The PDK used here is ASAP7 with modified .lib files: the timing, capacitance and power values were changed, while the .lef, .gds and wire RC files are unchanged. All results below are for the modified .lib, and differ from what the original PDK gives.

[config.mk]
export PLATFORM = asap7
export DESIGN_NAME = gps_ser_reader
export DESIGN_NICKNAME = d
export VERILOG_FILES = /design/src/rtl/gps_ser_reader_pkg.sv /design/src/rtl/gps_ser_reader_pack.sv /design/src/rtl/gps_ser_reader.sv
export SDC_FILE = /design/constraint.sdc
export NUM_CORES = 1
export LEC_CHECK = 0
export ABC_AREA = 1
export BC_NLDM_LIB_FILES = /design/modified/asap7sc7p5t_AO_RVT_FF_nldm_211120.lib /design/modified/asap7sc7p5t_INVBUF_RVT_FF_nldm_220122.lib /design/modified/asap7sc7p5t_OA_RVT_FF_nldm_211120.lib /design/modified/asap7sc7p5t_SIMPLE_RVT_FF_nldm_211120.lib /design/modified/asap7sc7p5t_SEQ_RVT_FF_nldm_220123.lib
export BUFFER_PORTS_ARGS = -buffer_cell BUFx2_ASAP7_75t_R
export CELL_PAD_IN_SITES_DETAIL_PLACEMENT = 0
export CELL_PAD_IN_SITES_GLOBAL_PLACEMENT = 1
export CORE_MARGIN = 2
export CORE_UTILIZATION = 42
export CORNER = BC
export DETAILED_ROUTE_END_ITERATION = 7
export HOLD_SLACK_MARGIN = 10.0
export PLACE_DENSITY = 0.85
export SYNTH_ARGS = -nofsm -noshare
export SYNTH_HDL_FRONTEND = slang
export SYNTH_SLANG_ARGS = --single-unit
export TNS_END_PERCENT = 10
[constraint.sdc]
# times in ps, capacitances in fF
create_clock -name clk -period 170 [get_ports clk]
set_input_delay 8.5 -clock clk [delete_from_list [all_inputs] [get_ports clk]]
set_output_delay 8.5 -clock clk [all_outputs]
set_load 1 [all_outputs]
[src/rtl/gps_ser_reader_pkg.sv]
// Shared definitions for the GPS serial readback reader: source codes, op_8
// select indices (mirroring the generated kiwi.gen.vh) and the FSM state type.
package gps_ser_reader_pkg;

    localparam int GET_CHAN_IQ  = 0;
    localparam int GET_SRQ      = 1;
    localparam int GET_SNAPSHOT = 2;

    localparam int WORD_W = 16;
    localparam int POS_W  = $clog2(WORD_W);

    typedef enum logic [2:0] {
        ST_IDLE,
        ST_LOAD,
        ST_SHIFT,
        ST_DRAIN,
        ST_FIN
    } state_t;

    // Source code 3 has no dedicated select and reads the channel IQ register.
    function automatic logic [7:0] src_onehot(input logic [1:0] src);
        logic [7:0] oh;
        oh = 8'b0;
        if (src == 2'(GET_SRQ))
            oh[GET_SRQ] = 1'b1;
        else if (src == 2'(GET_SNAPSHOT))
            oh[GET_SNAPSHOT] = 1'b1;
        else
            oh[GET_CHAN_IQ] = 1'b1;
        return oh;
    endfunction

endpackage

[src/rtl/gps_ser_reader_pack.sv]
// Packs serial bits MSB-first into 16-bit words on a valid/ready stream and
// flags a stall when the next bit would complete a word the consumer still holds.
module gps_ser_pack
    import gps_ser_reader_pkg::*;
(
    input  logic              clk,
    input  logic              rst,
    input  logic              clear,
    input  logic              bit_in,
    input  logic              bit_en,
    input  logic              last,
    input  logic              word_ready,
    output logic              stall,
    output logic              word_valid,
    output logic [WORD_W-1:0] word_data,
    output logic              word_last
);

    logic [WORD_W-1:0] acc;
    logic [WORD_W-1:0] acc_next;
    logic [POS_W-1:0]  pos;
    logic              completes;

    // The accumulator starts from zero each word, so a short final word
    // comes out right-aligned with its upper bits already clear.
    assign acc_next  = {acc[WORD_W-2:0], bit_in};
    assign completes = (pos == POS_W'(WORD_W - 1)) || last;
    assign stall     = completes && word_valid && !word_ready;

    always_ff @(posedge clk) begin
        // NOTE: every register here uses <= so all updates see pre-edge values.
        if (rst) begin
            acc        <= '0;
            pos        <= '0;
            word_valid <= 1'b0;
            word_data  <= '0;
            word_last  <= 1'b0;
        end else begin
            if (clear) begin
                acc <= '0;
                pos <= '0;
            end else if (bit_en) begin
                if (completes) begin
                    acc <= '0;
                    pos <= '0;
                end else begin
                    acc <= acc_next;
                    pos <= pos + POS_W'(1);
                end
            end

            if (bit_en && completes) begin
                word_valid <= 1'b1;
                word_data  <= acc_next;
                word_last  <= last;
            end else if (word_ready) begin
                word_valid <= 1'b0;
            end
        end
    end

endmodule

[src/rtl/gps_ser_reader.sv]
// Host-side reader for the GPS bit-serial readback port: one rdReg load strobe,
// then one rdBit per bit, with the bits packed into a 16-bit word stream.
module gps_ser_reader
    import gps_ser_reader_pkg::*;
#(
    parameter int CNT_W = 12
) (
    input  logic             clk,
    input  logic             rst,
    input  logic             req_valid,
    output logic             req_ready,
    input  logic [1:0]       req_src,
    input  logic [CNT_W-1:0] req_nbits,
    output logic             rdReg,
    output logic             rdBit,
    output logic [7:0]       op_8,
    input  logic             ser,
    output logic             word_valid,
    input  logic             word_ready,
    output logic [15:0]      word_data,
    output logic             word_last,
    output logic             done
);

    state_t           state;
    logic [CNT_W-1:0] nbits_q;
    logic [CNT_W-1:0] bit_cnt;
    logic             accept;
    logic             last_bit;
    logic             stall;

    assign accept   = req_valid && req_ready;
    assign last_bit = (bit_cnt == nbits_q - CNT_W'(1));

    // rdBit is decoded from state so the stall can react to word_ready
    // within the same cycle; ser is sampled on the edge that ends it.
    assign rdBit = (state == ST_SHIFT) && !stall;

    gps_ser_pack u_pack (
        .clk        (clk),
        .rst        (rst),
        .clear      (accept),
        .bit_in     (ser),
        .bit_en     (rdBit),
        .last       (last_bit),
        .word_ready (word_ready),
        .stall      (stall),
        .word_valid (word_valid),
        .word_data  (word_data),
        .word_last  (word_last)
    );

    always_ff @(posedge clk) begin
        if (rst) begin
            state     <= ST_IDLE;
            req_ready <= 1'b1;
            rdReg     <= 1'b0;
            op_8      <= '0;
            done      <= 1'b0;
            nbits_q   <= '0;
            bit_cnt   <= '0;
        end else begin
            case (state)
                ST_IDLE: begin
                    if (req_valid) begin
                        nbits_q   <= req_nbits;
                        bit_cnt   <= '0;
                        rdReg     <= 1'b1;
                        op_8      <= src_onehot(req_src);
                        req_ready <= 1'b0;
                        state     <= ST_LOAD;
                    end
                end
                ST_LOAD: begin
                    rdReg <= 1'b0;
                    op_8  <= '0;
                    if (nbits_q == '0) begin
                        done  <= 1'b1;
                        state <= ST_FIN;
                    end else begin
                        state <= ST_SHIFT;
                    end
                end
                ST_SHIFT: begin
                    if (rdBit) begin
                        bit_cnt <= bit_cnt + CNT_W'(1);
                        if (last_bit)
                            state <= ST_DRAIN;
                    end
                end
                ST_DRAIN: begin
                    if (word_valid && word_ready) begin
                        done  <= 1'b1;
                        state <= ST_FIN;
                    end
                end
                ST_FIN: begin
                    done      <= 1'b0;
                    req_ready <= 1'b1;
                    state     <= ST_IDLE;
                end
                default: state <= ST_IDLE;
            endcase
        end
    end

endmodule

[asap7_excerpts/config.mk]
# Some lines of asap7/config.mk
# The design's config.mk overrides what is set with ?=.
export DONT_USE_CELLS          = *x1p*_ASAP7* *xp*_ASAP7*
export DONT_USE_CELLS          += SDF* ICG*
export IO_PLACER_H             ?= M4
export IO_PLACER_V             ?= M5
export PLACE_DENSITY ?= 0.60
export MIN_ROUTING_LAYER       ?= M2
export MIN_CLK_ROUTING_LAYER   ?= M4
export MAX_ROUTING_LAYER       ?= M7
[asap7_excerpts/tech.lef]
# Some lines of asap7/lef/asap7_tech_1x_201209.lef
LAYER M1
  TYPE ROUTING ;
  DIRECTION VERTICAL ;
  PITCH 0.036 ;
  WIDTH 0.018 ;
END M1
LAYER M2
  TYPE ROUTING ;
  DIRECTION HORIZONTAL ;
  WIDTH 0.018 ;
  PITCH 0.045 0.036 ;
END M2
LAYER M3
  TYPE ROUTING ;
  DIRECTION VERTICAL ;
  PITCH 0.036 ;
  WIDTH 0.018 ;
END M3
LAYER M4
  TYPE ROUTING ;
  DIRECTION HORIZONTAL ;
  PITCH 0.048 ;
  WIDTH 0.024 ;
END M4
LAYER M5
  TYPE ROUTING ;
  DIRECTION VERTICAL ;
  PITCH 0.048 ;
  WIDTH 0.024 ;
END M5
LAYER M6
  TYPE ROUTING ;
  DIRECTION HORIZONTAL ;
  PITCH 0.064 ;
  WIDTH 0.032 ;
END M6
LAYER M7
  TYPE ROUTING ;
  DIRECTION VERTICAL ;
  PITCH 0.064 ;
  WIDTH 0.032 ;
  TYPE ROUTING ;
  DIRECTION VERTICAL ;
END M7
# Some lines of asap7/lef/asap7sc7p5t_28_R_1x_220121a.lef
SITE asap7sc7p5t
  CLASS CORE ;
  SIZE 0.054 BY 0.270 ;
END asap7sc7p5t
[asap7_excerpts/setRC.tcl]
# Some lines of asap7/setRC.tcl
# Resistance in kohm and capacitance in fF, per um of wire. Final timing uses extracted values instead.
set_layer_rc -layer M2 -resistance 4.62311E-02 -capacitance 1.84542E-01
set_layer_rc -layer M3 -resistance 3.63251E-02 -capacitance 1.53955E-01
set_layer_rc -layer M4 -resistance 2.03083E-02 -capacitance 1.89434E-01
set_layer_rc -layer M5 -resistance 1.93005E-02 -capacitance 1.71593E-01
set_layer_rc -layer M6 -resistance 1.18619E-02 -capacitance 1.76146E-01
set_layer_rc -layer M7 -resistance 1.25311E-02 -capacitance 1.47030E-01
set_wire_rc -signal -resistance 3.23151E-02 -capacitance 1.73323E-01
set_wire_rc -clock -resistance 5.13971E-02 -capacitance 1.44549E-01
[asap7_excerpts/modified/cells.lib]
/* modified .lib: these are not the original PDK's values */
/* Excerpt of the modified library that the flow read. It holds, for a selection of cell families,
   the type with the most instances after synthesis of run 1. Some cells of the worst setup path
   after layout of run 1 are included. Delay tables are given for some arcs of that path, cut to the
   rows and columns near its slews and loads. The other tables are samples, cut to their first index
   points. Units and nominal conditions, the same in each file, are given once. Other cells,
   attributes and tables are omitted. */
/* /design/modified/asap7sc7p5t_AO_RVT_FF_nldm_211120.lib (modified) */
library (asap7sc7p5t_AO_RVT_FF_nldm_211120) {
  delay_model : table_lookup;
  capacitive_load_unit (1,ff);
  leakage_power_unit : "1pW";
  time_unit : "1ps";
  voltage_unit : "1V";
  nom_voltage : 0.77;
  lu_table_template (delay_template_7x7_x1) {
    variable_1 : input_net_transition;
    variable_2 : total_output_net_capacitance;
  }
  cell (AOI21x1_ASAP7_75t_R) {
    area : 0.11664;
    leakage_power () {
      value : 63.8262;
    }
    pin (Y) {
      direction : output;
      function : "(!A1 * !B) + (!A2 * !B)";
      max_capacitance : 23.04;
      timing () {
        related_pin : "A1";
        timing_sense : negative_unate;
        timing_type : combinational;
        cell_rise (delay_template_7x7_x1) {
          index_1 ("5, 10");
          index_2 ("0.36, 0.72");
          values ( \
            "5.25196, 6.16385", \
            "6.07935, 7.09308" \
          );
        }
      }
    }
    pin (A1) {
      direction : input;
      capacitance : 1.63652;
    }
    pin (A2) {
      direction : input;
      capacitance : 1.4385;
    }
    pin (B) {
      direction : input;
      capacitance : 1.63894;
    }
  }
}
/* /design/modified/asap7sc7p5t_INVBUF_RVT_FF_nldm_220122.lib (modified) */
library (asap7sc7p5t_INVBUF_RVT_FF_nldm_211120) {
  lu_table_template (delay_template_7x7_x1) {
    variable_1 : input_net_transition;
    variable_2 : total_output_net_capacitance;
  }
  power_lut_template (power_template_7x7_x1) {
    variable_1 : input_transition_time;
    variable_2 : total_output_net_capacitance;
  }
  cell (BUFx2_ASAP7_75t_R) {
    area : 0.0729;
    leakage_power () {
      value : 64.3642;
    }
    pin (Y) {
      direction : output;
      function : "A";
      max_capacitance : 92.16;
    }
    pin (A) {
      direction : input;
      capacitance : 0.750155;
    }
  }
  cell (BUFx3_ASAP7_75t_R) {
    area : 0.08748;
    pin (Y) {
      direction : output;
      function : "A";
      max_capacitance : 92.16;
      timing () {
        related_pin : "A";
        timing_sense : positive_unate;
        timing_type : combinational;
        cell_fall (delay_template_7x7_x1) {
          index_1 ("10, 20");
          index_2 ("1.44, 2.88");
          values ( \
            "8.41141, 9.39449", \
            "10.2928, 11.2736" \
          );
        }
      }
    }
    pin (A) {
      direction : input;
      capacitance : 0.901567;
    }
  }
  cell (INVx1_ASAP7_75t_R) {
    area : 0.04374;
    leakage_power () {
      value : 30.9854;
    }
    pin (Y) {
      direction : output;
      function : "!A";
      max_capacitance : 46.08;
      internal_power () {
        related_pin : "A";
        rise_power (power_template_7x7_x1) {
          index_1 ("5, 10");
          index_2 ("0.72, 1.44, 2.88");
          values ( \
            "0.128013, 0.131842, 0.134983", \
            "0.123255, 0.125559, 0.127891" \
          );
        }
      }
    }
    pin (A) {
      direction : input;
      capacitance : 0.765762;
    }
  }
  cell (INVx2_ASAP7_75t_R) {
    area : 0.05832;
    pin (Y) {
      direction : output;
      function : "!A";
      max_capacitance : 92.16;
      timing () {
        related_pin : "A";
        timing_sense : negative_unate;
        timing_type : combinational;
        cell_rise (delay_template_7x7_x1) {
          index_1 ("10, 20");
          index_2 ("1.44, 2.88");
          values ( \
            "3.95479, 5.37344", \
            "5.20314, 7.09563" \
          );
        }
      }
    }
    pin (A) {
      direction : input;
      capacitance : 1.4789;
    }
  }
}
/* /design/modified/asap7sc7p5t_OA_RVT_FF_nldm_211120.lib (modified) */
library (asap7sc7p5t_OA_RVT_FF_nldm_211120) {
  lu_table_template (delay_template_7x7_x1) {
    variable_1 : input_net_transition;
    variable_2 : total_output_net_capacitance;
  }
  cell (OAI21x1_ASAP7_75t_R) {
    area : 0.11664;
    leakage_power () {
      value : 89.7431;
    }
    pin (Y) {
      direction : output;
      function : "(!A1 * !A2) + (!B)";
      max_capacitance : 46.08;
      timing () {
        related_pin : "A1";
        timing_sense : negative_unate;
        timing_type : combinational;
        cell_rise (delay_template_7x7_x1) {
          index_1 ("5, 10");
          index_2 ("0.72, 1.44, 2.88");
          values ( \
            "5.41311, 6.77343, 9.40537", \
            "6.48196, 7.82093, 10.4609" \
          );
        }
      }
    }
    pin (A1) {
      direction : input;
      capacitance : 1.53662;
    }
    pin (A2) {
      direction : input;
      capacitance : 1.33786;
    }
    pin (B) {
      direction : input;
      capacitance : 1.70982;
    }
  }
}
/* /design/modified/asap7sc7p5t_SIMPLE_RVT_FF_nldm_211120.lib (modified) */
library (asap7sc7p5t_SIMPLE_RVT_FF_nldm_250407) {
  lu_table_template (delay_template_7x7) {
    variable_1 : input_net_transition;
    variable_2 : total_output_net_capacitance;
  }
  power_lut_template (power_template_7x7) {
    variable_1 : input_transition_time;
    variable_2 : total_output_net_capacitance;
  }
  cell (AND3x1_ASAP7_75t_R) {
    area : 0.08748;
    cell_leakage_power : 69.6409;
    leakage_power () {
      value : 69.6409;
    }
    pin (Y) {
      direction : output;
      function : "(A * B * C)";
      max_capacitance : 46.08;
      timing () {
        related_pin : "A";
        timing_sense : positive_unate;
        timing_type : combinational;
        cell_rise (delay_template_7x7) {
          index_1 ("5, 10, 20");
          index_2 ("0.72, 1.44");
          values ( \
            "12.0258, 13.9803", \
            "12.9845, 14.9281", \
            "14.8849, 16.8388" \
          );
        }
      }
    }
    pin (A) {
      direction : input;
      capacitance : 0.640256;
    }
    pin (B) {
      direction : input;
      capacitance : 0.600198;
    }
    pin (C) {
      direction : input;
      capacitance : 0.632509;
    }
  }
  cell (NAND2x1_ASAP7_75t_R) {
    area : 0.08748;
    cell_leakage_power : 69.3717;
    leakage_power () {
      value : 69.3717;
    }
    pin (Y) {
      direction : output;
      function : "(!A) + (!B)";
      max_capacitance : 46.08;
      timing () {
        related_pin : "B";
        timing_sense : negative_unate;
        timing_type : combinational;
        cell_rise (delay_template_7x7) {
          index_1 ("5, 10");
          index_2 ("0.72, 1.44, 2.88, 5.76");
          values ( \
            "3.48858, 4.65477, 6.87523, 11.1791", \
            "4.37017, 5.55318, 7.77851, 12.1125" \
          );
        }
        cell_fall (delay_template_7x7) {
          index_1 ("5, 10, 20, 40");
          index_2 ("0.72, 1.44, 2.88");
          values ( \
            "2.84459, 3.7014, 5.3574", \
            "3.48018, 4.50624, 6.19718", \
            "4.21482, 5.57686, 7.74133", \
            "5.04776, 6.87562, 9.73868" \
          );
        }
      }
      internal_power () {
        related_pin : "B";
        rise_power (power_template_7x7) {
          index_1 ("5, 10");
          index_2 ("0.72, 1.44, 2.88");
          values ( \
            "0.165755, 0.181224, 0.195377", \
            "0.151178, 0.164599, 0.180209" \
          );
        }
      }
    }
    pin (A) {
      direction : input;
      capacitance : 1.06819;
    }
    pin (B) {
      direction : input;
      capacitance : 1.06974;
    }
  }
  cell (NAND3x1_ASAP7_75t_R) {
    area : 0.16038;
    pin (Y) {
      direction : output;
      function : "(!A) + (!B) + (!C)";
      max_capacitance : 46.08;
      timing () {
        related_pin : "A";
        timing_sense : negative_unate;
        timing_type : combinational;
        cell_rise (delay_template_7x7) {
          index_1 ("5, 10");
          index_2 ("0.72, 1.44");
          values ( \
            "3.99258, 5.20057", \
            "4.88823, 6.06721" \
          );
        }
      }
    }
    pin (A) {
      direction : input;
      capacitance : 1.40647;
    }
    pin (B) {
      direction : input;
      capacitance : 1.36814;
    }
    pin (C) {
      direction : input;
      capacitance : 1.32008;
    }
  }
  cell (NOR2x1_ASAP7_75t_R) {
    area : 0.08748;
    cell_leakage_power : 37.157;
    leakage_power () {
      value : 37.157;
    }
    pin (Y) {
      direction : output;
      function : "(!A * !B)";
      max_capacitance : 46.08;
      timing () {
        related_pin : "B";
        timing_sense : negative_unate;
        timing_type : combinational;
        cell_fall (delay_template_7x7) {
          index_1 ("5, 10");
          index_2 ("2.88, 5.76");
          values ( \
            "6.6366, 10.6913", \
            "7.54752, 11.6279" \
          );
        }
      }
    }
    pin (A) {
      direction : input;
      capacitance : 1.44896;
    }
    pin (B) {
      direction : input;
      capacitance : 1.46857;
    }
  }
  cell (OR4x1_ASAP7_75t_R) {
    area : 0.10206;
    cell_leakage_power : 50.5347;
    leakage_power () {
      value : 50.5347;
    }
    pin (Y) {
      direction : output;
      function : "(A) + (B) + (C) + (D)";
      max_capacitance : 46.08;
      timing () {
        related_pin : "A";
        timing_sense : positive_unate;
        timing_type : combinational;
        cell_rise (delay_template_7x7) {
          index_1 ("5, 10");
          index_2 ("0.72, 1.44");
          values ( \
            "5.73939, 6.92442", \
            "6.55945, 7.7459" \
          );
        }
      }
    }
    pin (A) {
      direction : input;
      capacitance : 0.7489;
    }
    pin (B) {
      direction : input;
      capacitance : 0.699555;
    }
    pin (C) {
      direction : input;
      capacitance : 0.698061;
    }
    pin (D) {
      direction : input;
      capacitance : 0.718705;
    }
  }
  cell (TIELOx1_ASAP7_75t_R) {
    area : 0.04374;
    cell_leakage_power : 0.857512;
    leakage_power () {
      value : 0.857512;
    }
    pin (L) {
      direction : output;
      function : "0";
    }
  }
  cell (XOR2x2_ASAP7_75t_R) {
    area : 0.16038;
    cell_leakage_power : 157.72;
    leakage_power () {
      value : 157.72;
    }
    pin (Y) {
      direction : output;
      function : "(A * !B) + (!A * B)";
      max_capacitance : 92.16;
      timing () {
        related_pin : "A";
        timing_sense : non_unate;
        timing_type : combinational;
        cell_rise (delay_template_7x7) {
          index_1 ("5, 10");
          index_2 ("1.44, 2.88");
          values ( \
            "23.4709, 26.0977", \
            "24.9618, 27.5928" \
          );
        }
      }
    }
    pin (A) {
      direction : input;
      capacitance : 1.05558;
    }
    pin (B) {
      direction : input;
      capacitance : 1.14664;
    }
  }
}
/* /design/modified/asap7sc7p5t_SEQ_RVT_FF_nldm_220123.lib (modified) */
library (asap7sc7p5t_SEQ_RVT_FF_nldm_220123) {
  lu_table_template (delay_template_7x7) {
    variable_1 : input_net_transition;
    variable_2 : total_output_net_capacitance;
  }
  power_lut_template (passive_power_template_7x1) {
    variable_1 : input_transition_time;
  }
  cell (DFFHQNx1_ASAP7_75t_R) {
    area : 0.2916;
    leakage_power () {
      value : 164.261;
    }
    pin (QN) {
      direction : output;
      function : "IQN";
      max_capacitance : 46.08;
      timing () {
        related_pin : "CLK";
        timing_sense : non_unate;
        timing_type : rising_edge;
        cell_fall (delay_template_7x7) {
          index_1 ("10, 20");
          index_2 ("2.88, 5.76, 11.52");
          values ( \
            "25.857, 31.1724, 40.0301", \
            "27.4829, 32.8001, 41.676" \
          );
        }
      }
    }
    pin (CLK) {
      direction : input;
      capacitance : 0.683833;
      internal_power () {
        when : "(!D * !QN)";
        fall_power (passive_power_template_7x1) {
          index_1 ("5, 10");
          values ( \
            "0.649645, 0.644401" \
          );
        }
      }
    }
    pin (D) {
      direction : input;
      capacitance : 0.813968;
    }
    ff (IQN,IQNN) {
      clocked_on : "CLK";
      next_state : "!D";
    }
  }
}
The following results are with the modified .lib, not the original.
# Cells and area after synthesis of run 1, for the excerpt's cell types

Cells by type:

| library cell     | number | area (µm²) |
|---|---|---|
| NAND2x1          | 149    | 13.035 |
| INVx1            | 145    | 6.342 |
| DFFHQNx1         | 70     | 20.412 |
| NOR2x1           | 54     | 4.724 |
| OAI21x1          | 33     | 3.849 |
| NAND3x1          | 24     | 3.849 |
| AOI21x1          | 17     | 1.983 |
| BUFx2            | 16     | 1.166 |
| OR4x1            | 10     | 1.021 |
| AND3x1           | 8      | 0.700 |
| BUFx3            | 4      | 0.350 |
| XOR2x2           | 3      | 0.481 |
| INVx2            | 3      | 0.175 |
| TIELOx1          | 1      | 0.044 |
| other types (19) | 61     | 7.946 |
| all cells        | 598    | 66.077 |

# Worst setup path after layout of run 1, arc by arc

Extracted parasitics: loads include the wires, and delays are computed at the effective capacitance, not at the whole load.

Path type: reg-to-output
Clock arrival at the launching flip-flop: 30.3 ps

Arc by arc:

| library cell | arc       | edge in and out | input wire delay (ps) | input transition (ps) | load capacitance (fF) | cell delay (ps) |
|---|---|---|---|---|---|---|
| DFFHQNx1     | CLK to QN | rise to fall    | 0.0                   | 13.2                  | 3.44                  | 27.2 |
| NAND2x2      | A to Y    | fall to rise    | 0.5                   | 17.0                  | 6.45                  | 10.3 |
| NOR2x2       | A to Y    | rise to fall    | 0.4                   | 14.6                  | 9.32                  | 11.0 |
| BUFx3        | A to Y    | fall to fall    | 1.4                   | 18.6                  | 1.46                  | 10.0 |
| NAND3x1      | A to Y    | fall to rise    | 0.1                   | 3.8                   | 1.16                  | 4.5 |
| NAND2x1      | B to Y    | rise to fall    | 0.1                   | 10.5                  | 2.66                  | 5.9 |
| NAND2x1      | B to Y    | fall to rise    | 0.2                   | 8.8                   | 1.13                  | 4.8 |
| NAND2x1      | B to Y    | rise to fall    | 0.1                   | 6.5                   | 1.15                  | 3.5 |
| NAND2x1      | B to Y    | fall to rise    | 0.1                   | 5.4                   | 1.56                  | 4.9 |
| NOR2x1       | B to Y    | rise to fall    | 0.1                   | 8.1                   | 3.00                  | 7.3 |
| NAND3x2      | A to Y    | fall to rise    | 0.2                   | 11.7                  | 4.48                  | 7.6 |
| NAND2x2      | A to Y    | rise to fall    | 0.5                   | 13.4                  | 2.10                  | 4.2 |
| NAND2x1      | B to Y    | fall to rise    | 0.1                   | 6.5                   | 1.14                  | 4.4 |
| NAND2x1      | B to Y    | rise to fall    | 0.1                   | 8.4                   | 2.68                  | 5.6 |
| INVx2        | A to Y    | fall to rise    | 0.2                   | 11.9                  | 2.37                  | 5.0 |
| BUFx3        | A to Y    | rise to rise    | 0.4                   | 6.7                   | 1.66                  | 7.5 |

Data arrival time: 158.9 ps
Required time: 161.5 ps
Setup slack: 2.6 ps

The following results are with the modified .lib, not the original.
==> results.sh, run 1 <==
export IMPL_wirelength_um=1210
export IMPL_path_buf_inv=3
export IMPL_die_width_um=16.5
export IMPL_grt_m4_usage_pct=2.02
export IMPL_layout_drive_gt1_share_pct=25.5
export IMPL_path_common_cell="NAND2x1"
export IMPL_setup_ws_ps=2.59
export IMPL_synth_warnings=1
export IMPL_setup_viol_count_final=0
export IMPL_die_area_um2=274
export IMPL_h_tree_depth=3
export IMPL_hold_ws_ps=11.7
export IMPL_grt_busiest_layer="M2"
export IMPL_grt_pass1_wl_um=2010
export IMPL_drt_pass1_iterations=4
export IMPL_slew_viol_final=0
export IMPL_path_max_fanout=7
export IMPL_maxCapViolCount=0
export IMPL_hold_viol=0
export IMPL_ys_seq_elements=70
export IMPL_cts_root_buf="BUFx4"
export IMPL_status="complete, no violations"
export IMPL_p_per_area_nw_per_um2=38800
export IMPL_cts_buffers=9
export IMPL_tritoncts="built"
export IMPL_grt_ovfl_total=0
export IMPL_crit_path_end_kind="primary output"
export IMPL_final_cell_mix="NAND2x1, INVx1, BUFx2, DFFHQNx1, NOR2x1"
export IMPL_num_rows=45
export IMPL_diodes=0
export IMPL_report_power_total_w=0.00301
export IMPL_fmax_ghz=5.97
export IMPL_antenna_left=0
export IMPL_grtUsageTotal_pct=5.52
export IMPL_crit_required_ps=162
export IMPL_power_switching_w=0.00153
export IMPL_use_m3_pct=11.1
export IMPL_final_common_cell="NAND2x1"
export IMPL_num_io_pins=49
export IMPL_pwr_share_comb_pct=54.9
export IMPL_fin_crit_sh_pct=98.5
export IMPL_crit_slowest_cell="DFFHQNx1"
export IMPL_vias=4565
export IMPL_ys_flop_type="DFFHQNx1"
export IMPL_setup_worst_path_start_class="flop"
export IMPL_slew_headroom_pct=79.2
export IMPL_cp_data_arrival_time_ps=159
export IMPL_initial_core_util_pct=43.6
export IMPL_critPathTopFamily="simple AND/OR/NAND/NOR gates"
export IMPL_clock_latency_ps=31
export IMPL_ys_types=33
export IMPL_clockBufferDepth=2
export IMPL_pwr_share_seq_pct=27.7
export IMPL_routedWlPerCell_um=1.51
export IMPL_cts_sinks=70
export IMPL_netlist_instances=598
export IMPL_crit_chain="NAND2x2 > NOR2x2 > BUFx3 > NAND3x1 > NAND2x1 > NAND2x1 > NAND2x1 > NAND2x1 > NOR2x1 > NAND3x2 > NAND2x2 > NAND2x1 > NAND2x1 > INVx2 > BUFx3"
export IMPL_core_area_um2=152
export IMPL_tightest_slew_ps=66.5
export IMPL_viasPerCell=5.71
export IMPL_syn_to_final_growth_pct=17.5
export IMPL_port_buffers=43
export IMPL_ir_drop_mv=12.5
export IMPL_cpPeakStageDelay_ps=27
export IMPL_hold_path_class="input port to flop"
export IMPL_preCtsSetupSlack_ps=11.4
export IMPL_clk_pin_slew_ps=13
export IMPL_grtUsagem2_pct=11.4
export IMPL_p_int_w=0.00148
export IMPL_grt_pass1_vias=4400
export IMPL_fp_dieH_um=16.5
export IMPL_p_leak_nw=46.4
export IMPL_grt_max_degree=20
export IMPL_gp_congestion=0.548
export IMPL_period_minus_slack_ps=167
export IMPL_drtIter0Drc=77
export IMPL_hpwlAfterDp_um=919
export IMPL_clkPwrFrac_pct=17.4
export IMPL_route_detailed_drc=0
export IMPL_final_nets=723
export IMPL_path_class="flop to primary output"
export IMPL_swShare_pct=50.8
export IMPL_synth_avg_cell_area_um2=0.110
export IMPL_finClkSkew_ps=2.10
export IMPL_rsz0062_at_grt="yes"
export IMPL_async_flop_share_pct=0
export IMPL_ys_seq_area_share_pct=30.9
export IMPL_synth_area_um2=66.1
final timing paths:
kind	from	end	slack (ps)	depth (start not counted)
worst max-delay path	nbits_q[0]$_SDFFE_PP0P_	rdBit	3	15
worst min-delay path	rst	req_ready$_SDFFE_PP1P_	12	5
worst max register to register	nbits_q[0]$_SDFFE_PP0P_	u_pack.acc[13]$_SDFFE_PP0P_	7	19
worst min register to register	req_ready$_SDFFE_PP1P_	req_ready$_SDFFE_PP1P_	26	3
metrics by stage:
stage               util [%]  TNS (ps)  instance area, um2  cells
floorplan                  -         0                66.3    602
global placement        47.3         0                71.7    731
detailed placement      47.3         0                71.7    731
CTS                     51.0         0                77.2    795
global route            51.2     -5.56                77.7    799
finish                  51.2         0                77.7    799
cell type report:
cell class                      count  area (um2)
Fill cell                         804        73.9
Tie cell                            5       0.219
Timing Repair Buffer              116        9.19
Tap cell                           90        2.62
Inverter                          149        6.62
Clock inverter                      5       0.437
Clock buffer                       11        1.43
Sequential cell                    70        20.5
Multi-Input combinational cell    353        36.7
per-layer routing:
| layer | wire (um) | up-vias |
|---|---|---|
| M7 | 0 | - |
| M6 | 0 | 0 |
| M5 | 51 | 0 |
| M4 | 85 | 47 |
| M3 | 596 | 166 |
| M2 | 472 | 2374 |
| M1 | - | 1978 |
tightest hold or removal path, cell delays in order:
cell	delay (ps)
BUFx2	6
BUFx2	8
BUFx3	13
NOR2x1	8
NAND2x1	3
sequential cells by signal, indices dropped and copies added (netlist names):
name / flops
u_pack.word_valid: 1
op_8: 3
u_pack.pos: 4
u_pack.word_data: 16
bit_cnt: 12
u_pack.word_last: 1
req_ready: 1
nbits_q: 12
rdReg: 1
u_pack.acc: 15
state: 3
done: 1
timing repair:
item                                    CTS  global route
setup buffers                            10             4
hold buffers                             38             0
hold endpoints to repair                 37             0
gates resized for setup                   3             4
endpoints found under the setup margin    1            28
pin swaps                                 4             3
cells by family after synthesis:
family	count (synthesis)	synth area share, %
XOR/XNOR	6	1.48
other	1	0.0662
AND/OR/NAND/NOR	272	41.3
flip-flops	70	30.9
buffers and inverters	174	13.5
AO/OA/AOI/OAI	75	12.8
synthesized netlist by cell type (3+ instances only):
library cell    n  share of area (%)
OAI21x1        33                5.8
NOR2x1         54                7.1
BUFx2          16                1.8
INVx2           3               0.26
OA211x2        11                1.9
NAND2x1       149                 20
OA21x2          3               0.46
NAND2x2         5                1.1
BUFx3           4               0.53
AND2x2          5               0.66
BUFx6f          3               0.66
INVx1         145                9.6
AOI21x1        17                3.0
NAND3x1        24                5.8
DFFHQNx1       70                 31
NAND3x2         4                1.8
AO21x1          9                1.2
OR2x2           3               0.40
XOR2x2          3               0.73
OR4x1          10                1.5
AND3x1          8                1.1
NOR2x2          5                1.1
power by group through the flow:
| stage | logic, W | registers [W] | clock network [W] |
|---|---|---|---|
| 2_1_floorplan | 0.00139 | 0.000846 | 0 |
| 3_3_place_gp | 0.00153 | 0.000853 | 0 |
| 3_5_place_dp | 0.00155 | 0.000854 | 0 |
| 4_1_cts | 0.00163 | 0.000836 | 0.000533 |
| 5_1_grt | 0.00174 | 0.000842 | 0.000553 |
| 6_report | 0.00165 | 0.000835 | 0.000525 |
(Power assumes the default switching activity.)
==> run 2: changes to the inputs <==
--- a/config.mk
+++ b/config.mk
@@ -5,7 +5,6 @@
 export SDC_FILE = /design/constraint.sdc
 export NUM_CORES = 1
 export LEC_CHECK = 0
-export ABC_AREA = 1
 export BC_NLDM_LIB_FILES = /design/modified/asap7sc7p5t_AO_RVT_FF_nldm_211120.lib /design/modified/asap7sc7p5t_INVBUF_RVT_FF_nldm_220122.lib /design/modified/asap7sc7p5t_OA_RVT_FF_nldm_211120.lib /design/modified/asap7sc7p5t_SIMPLE_RVT_FF_nldm_211120.lib /design/modified/asap7sc7p5t_SEQ_RVT_FF_nldm_220123.lib
 export BUFFER_PORTS_ARGS = -buffer_cell BUFx2_ASAP7_75t_R
 export CELL_PAD_IN_SITES_DETAIL_PLACEMENT = 0
@@ -15,7 +14,7 @@
 export CORNER = BC
 export DETAILED_ROUTE_END_ITERATION = 7
 export HOLD_SLACK_MARGIN = 10.0
-export PLACE_DENSITY = 0.85
+export PLACE_DENSITY = 0.84
 export SYNTH_ARGS = -nofsm -noshare
 export SYNTH_HDL_FRONTEND = slang
 export SYNTH_SLANG_ARGS = --single-unit
The following results are with the modified .lib, not the original.
==> run 2 against run 1 <==
  * The flow now finishes with violations (setup timing)
  * Via count is 12% lower
  * Die area is 14% lower
  * Global-route usage is 0.058 points lower
  * Largest cell class unchanged
==> results.sh, run 2 <==
export IMPL_hold_viol=0
export IMPL_ys_types=36
export IMPL_regMostFlops="u_pack.word_data"
export IMPL_hold_start="rst"
export IMPL_final_area_um2=67.0
export IMPL_worst_r2r_endpoint="bit_cnt[6]$_SDFFE_PP0P_"
export IMPL_ir_drop_mv=15.4
export IMPL_fin_crit_sh_pct=108
export IMPL_ys_flop_type="DFFHQNx1"
export IMPL_finClkSkew_ps=2.71
export IMPL_status="finished with violations"
export IMPL_drtIter0Drc=95
export IMPL_setup_ws_ps=-13.2
export IMPL_top_layer="M5"
export IMPL_h_tree_depth=3
export IMPL_die_width_um=15.3
export IMPL_gp_congestion=0.538
export IMPL_grt_pass1_wl_um=1700
export IMPL_grt_max_degree=53
export IMPL_preCtsSetupSlack_ps=-10.3
export IMPL_fp_dieH_um=15.3
export IMPL_holdPathEnd="done$_SDFFE_PP0P_"
export IMPL_tritoncts="built"
export IMPL_path_class="flop to flop"
export IMPL_hpwlAfterDp_um=719
export IMPL_die_area_um2=234
export IMPL_routedWlPerCell_um=1.60
export IMPL_final_nets=567
export IMPL_reg_top3="u_pack.word_data (16), u_pack.acc (15)"
export IMPL_synth_top_area_share_pct=38.1
export IMPL_route_detailed_drc=0
export IMPL_diodes=0
export IMPL_slew_viol_final=0
export IMPL_rsz0062_at_grt="yes"
export IMPL_final_cell_mix="BUFx2, DFFHQNx1, INVx1, BUFx3, AND3x1"
export IMPL_wl_m3_um=480
export IMPL_core_area_um2=124
export IMPL_cts_sinks=70
export IMPL_hold_ws_ps=11.5
export IMPL_num_io_pins=49
export IMPL_timing_setup_tns_ps=-415
export IMPL_cts_buffers=9
export IMPL_yosys_top_cells_count="DFFHQNx1, INVx1, AND3x1, OA211x2, NOR2x1"
export IMPL_cpPeakStageDelay_ps=29
export IMPL_yosysTopAreaCell="DFFHQNx1"
export IMPL_ys_seq_elements=70
export IMPL_initial_core_util_pct=43.1
export IMPL_fmax_ghz=5.46
export IMPL_crit_required_ps=195
export IMPL_vias=4020
export IMPL_syn_to_final_growth_pct=24.9
export IMPL_m2_length_um=423
export IMPL_num_rows=41
export IMPL_reg2reg_depth=9
export IMPL_path_max_fanout=13
export IMPL_dpl_cell_area_um2=60.3
export IMPL_tightest_slew_ps=69.8
export IMPL_largest_reg_flops=16
export IMPL_cp_data_arrival_time_ps=208
export IMPL_violations="setup timing"
export IMPL_drt_pass1_iterations=4
export IMPL_setup_worst_path_start_class="flop"
export IMPL_crit_path_end_kind="flop"
export IMPL_crit_chain="AND4x1 > AND3x1 > XNOR2x2 > OR5x2 > OA21x2 > BUFx3 > BUFx6f > OAI22x1 > AO32x1"
export IMPL_hold_depth=5
export IMPL_clk_pin_slew_ps=14
export IMPL_p_per_area_nw_per_um2=38500
export IMPL_wirelength_um=1020
export IMPL_async_flop_share_pct=0
export IMPL_maxCapViolCount=0
export IMPL_clockBufferDepth=2
export IMPL_crit_reg2reg_launch="nbits_q[2]$_SDFFE_PP0P_"
export IMPL_reg2reg_slack_ps=-13
export IMPL_grt_pass1_vias=3827
export IMPL_period_minus_slack_ps=183
export IMPL_synth_warnings=1
export IMPL_fin_util_pct=53.9
export IMPL_netlist_instances=428
export IMPL_cts_root_buf="BUFx4"
export IMPL_slew_headroom_pct=78.2
export IMPL_ys_seq_area_share_pct=38.1
export IMPL_synth_area_um2=53.6
export IMPL_clock_latency_ps=31
export IMPL_synth_avg_cell_area_um2=0.125
export IMPL_synth_most_common_cell="DFFHQNx1"
export IMPL_p_leak_nw=42.3
export IMPL_wl_m4_um=92
export IMPL_viasPerCell=6.33
export IMPL_antenna_left=0
export IMPL_setup_viol_count_final=49
export IMPL_final_common_cell="BUFx2"
export IMPL_grt_ovfl_total=0
export IMPL_hold_path_class="input port to flop"
export IMPL_crit_slowest_cell="DFFHQNx2"
export IMPL_port_buffers=43
export IMPL_grtUsageTotal_pct=5.46
export IMPL_layout_drive_gt1_share_pct=43.8
export IMPL_synthTopCellsByArea="DFFHQNx1, OA211x2, AND3x1"
## run 2: cell count changes after synthesis, moves of 25 or more
cell,delta
NAND2x1,-128
INVx1,-80
OAI21x1,-28
AND3x1,+30
NOR2x1,-27
OR3x1,+25
## run 2: area by class of cell
| class | count | area, um2 |
|---|---|---|
| fill | 598 | 57.4 |
| multi-input combinational | 258 | 27.4 |
| sequential | 70 | 20.4 |
| timing repair buffer | 139 | 11.5 |
| inverter | 65 | 2.84 |
| tap | 82 | 2.39 |
| clock buffer | 13 | 1.94 |
| clock inverter | 3 | 0.292 |
| tie | 5 | 0.219 |
## run 2: kinds of logic after synthesis
group	share of synthesized area [%]
AND/OR/NAND/NOR	25.1
flip-flops	38.1
buffers and inverters	11.0
XOR/XNOR	5.22
AO/OA/AOI/OAI	20.6
other	0.0815
## run 2: worst max path at each step
| stage | start | to | slack, ps | cells past startpoint |
|---|---|---|---|---|
| floorplan | nbits_q[2]$_SDFFE_PP0P_ | u_pack.acc[10]$_SDFFE_PP0P_ | -14 | 11 |
| global placement | nbits_q[2]$_SDFFE_PP0P_ | u_pack.pos[3]$_SDFFE_PP0P_ | -8 | 8 |
| detailed placement | nbits_q[2]$_SDFFE_PP0P_ | u_pack.pos[3]$_SDFFE_PP0P_ | -10 | 8 |
| CTS | nbits_q[2]$_SDFFE_PP0P_ | rdBit | -13 | 7 |
| global route | nbits_q[2]$_SDFFE_PP0P_ | bit_cnt[5]$_SDFFE_PP0P_ | -15 | 9 |
| finish | nbits_q[2]$_SDFFE_PP0P_ | bit_cnt[6]$_SDFFE_PP0P_ | -13 | 9 |
## run 2: repair_timing
| action | 4_1_cts | 5_1_grt |
|---|---|---|
| hold endpoints to repair | 26 | 0 |
| setup endpoints to repair | 48 | 50 |
| hold buffers | 47 | 0 |
| setup buffers | 4 | 1 |
| pin swaps | 8 | 15 |
| gates resized for setup | 6 | 2 |
| gates cloned | 2 | 0 |
## run 2: power breakdown
part,switching [W],internal (W)
registers,0.0000829,0.000665
logic,0.000656,0.000580
clock network,0.000298,0.000295
## run 2: routing by layer
layer	vias to the layer above	GRT usage, %
M2	2168	11.8
M4	23	2.81
M3	153	10.8
M7	-	0
M5	0	1.21
M1	1676	-
M6	0	0
## run 2: worst max-delay path, delay by kind of cell (launching register included)
family,cells,cell delay [ps]
AO/OA/AOI/OAI,3,39
XOR/XNOR,1,24
buffers and inverters,2,22
flip-flops,1,29
AND/OR/NAND/NOR,3,59
## run 2: through the flow
step                cells  total power, W
floorplan             432         0.00170
global placement      565         0.00187
detailed placement    565         0.00188
CTS                   634         0.00257
global route          635         0.00266
finish                635         0.00258
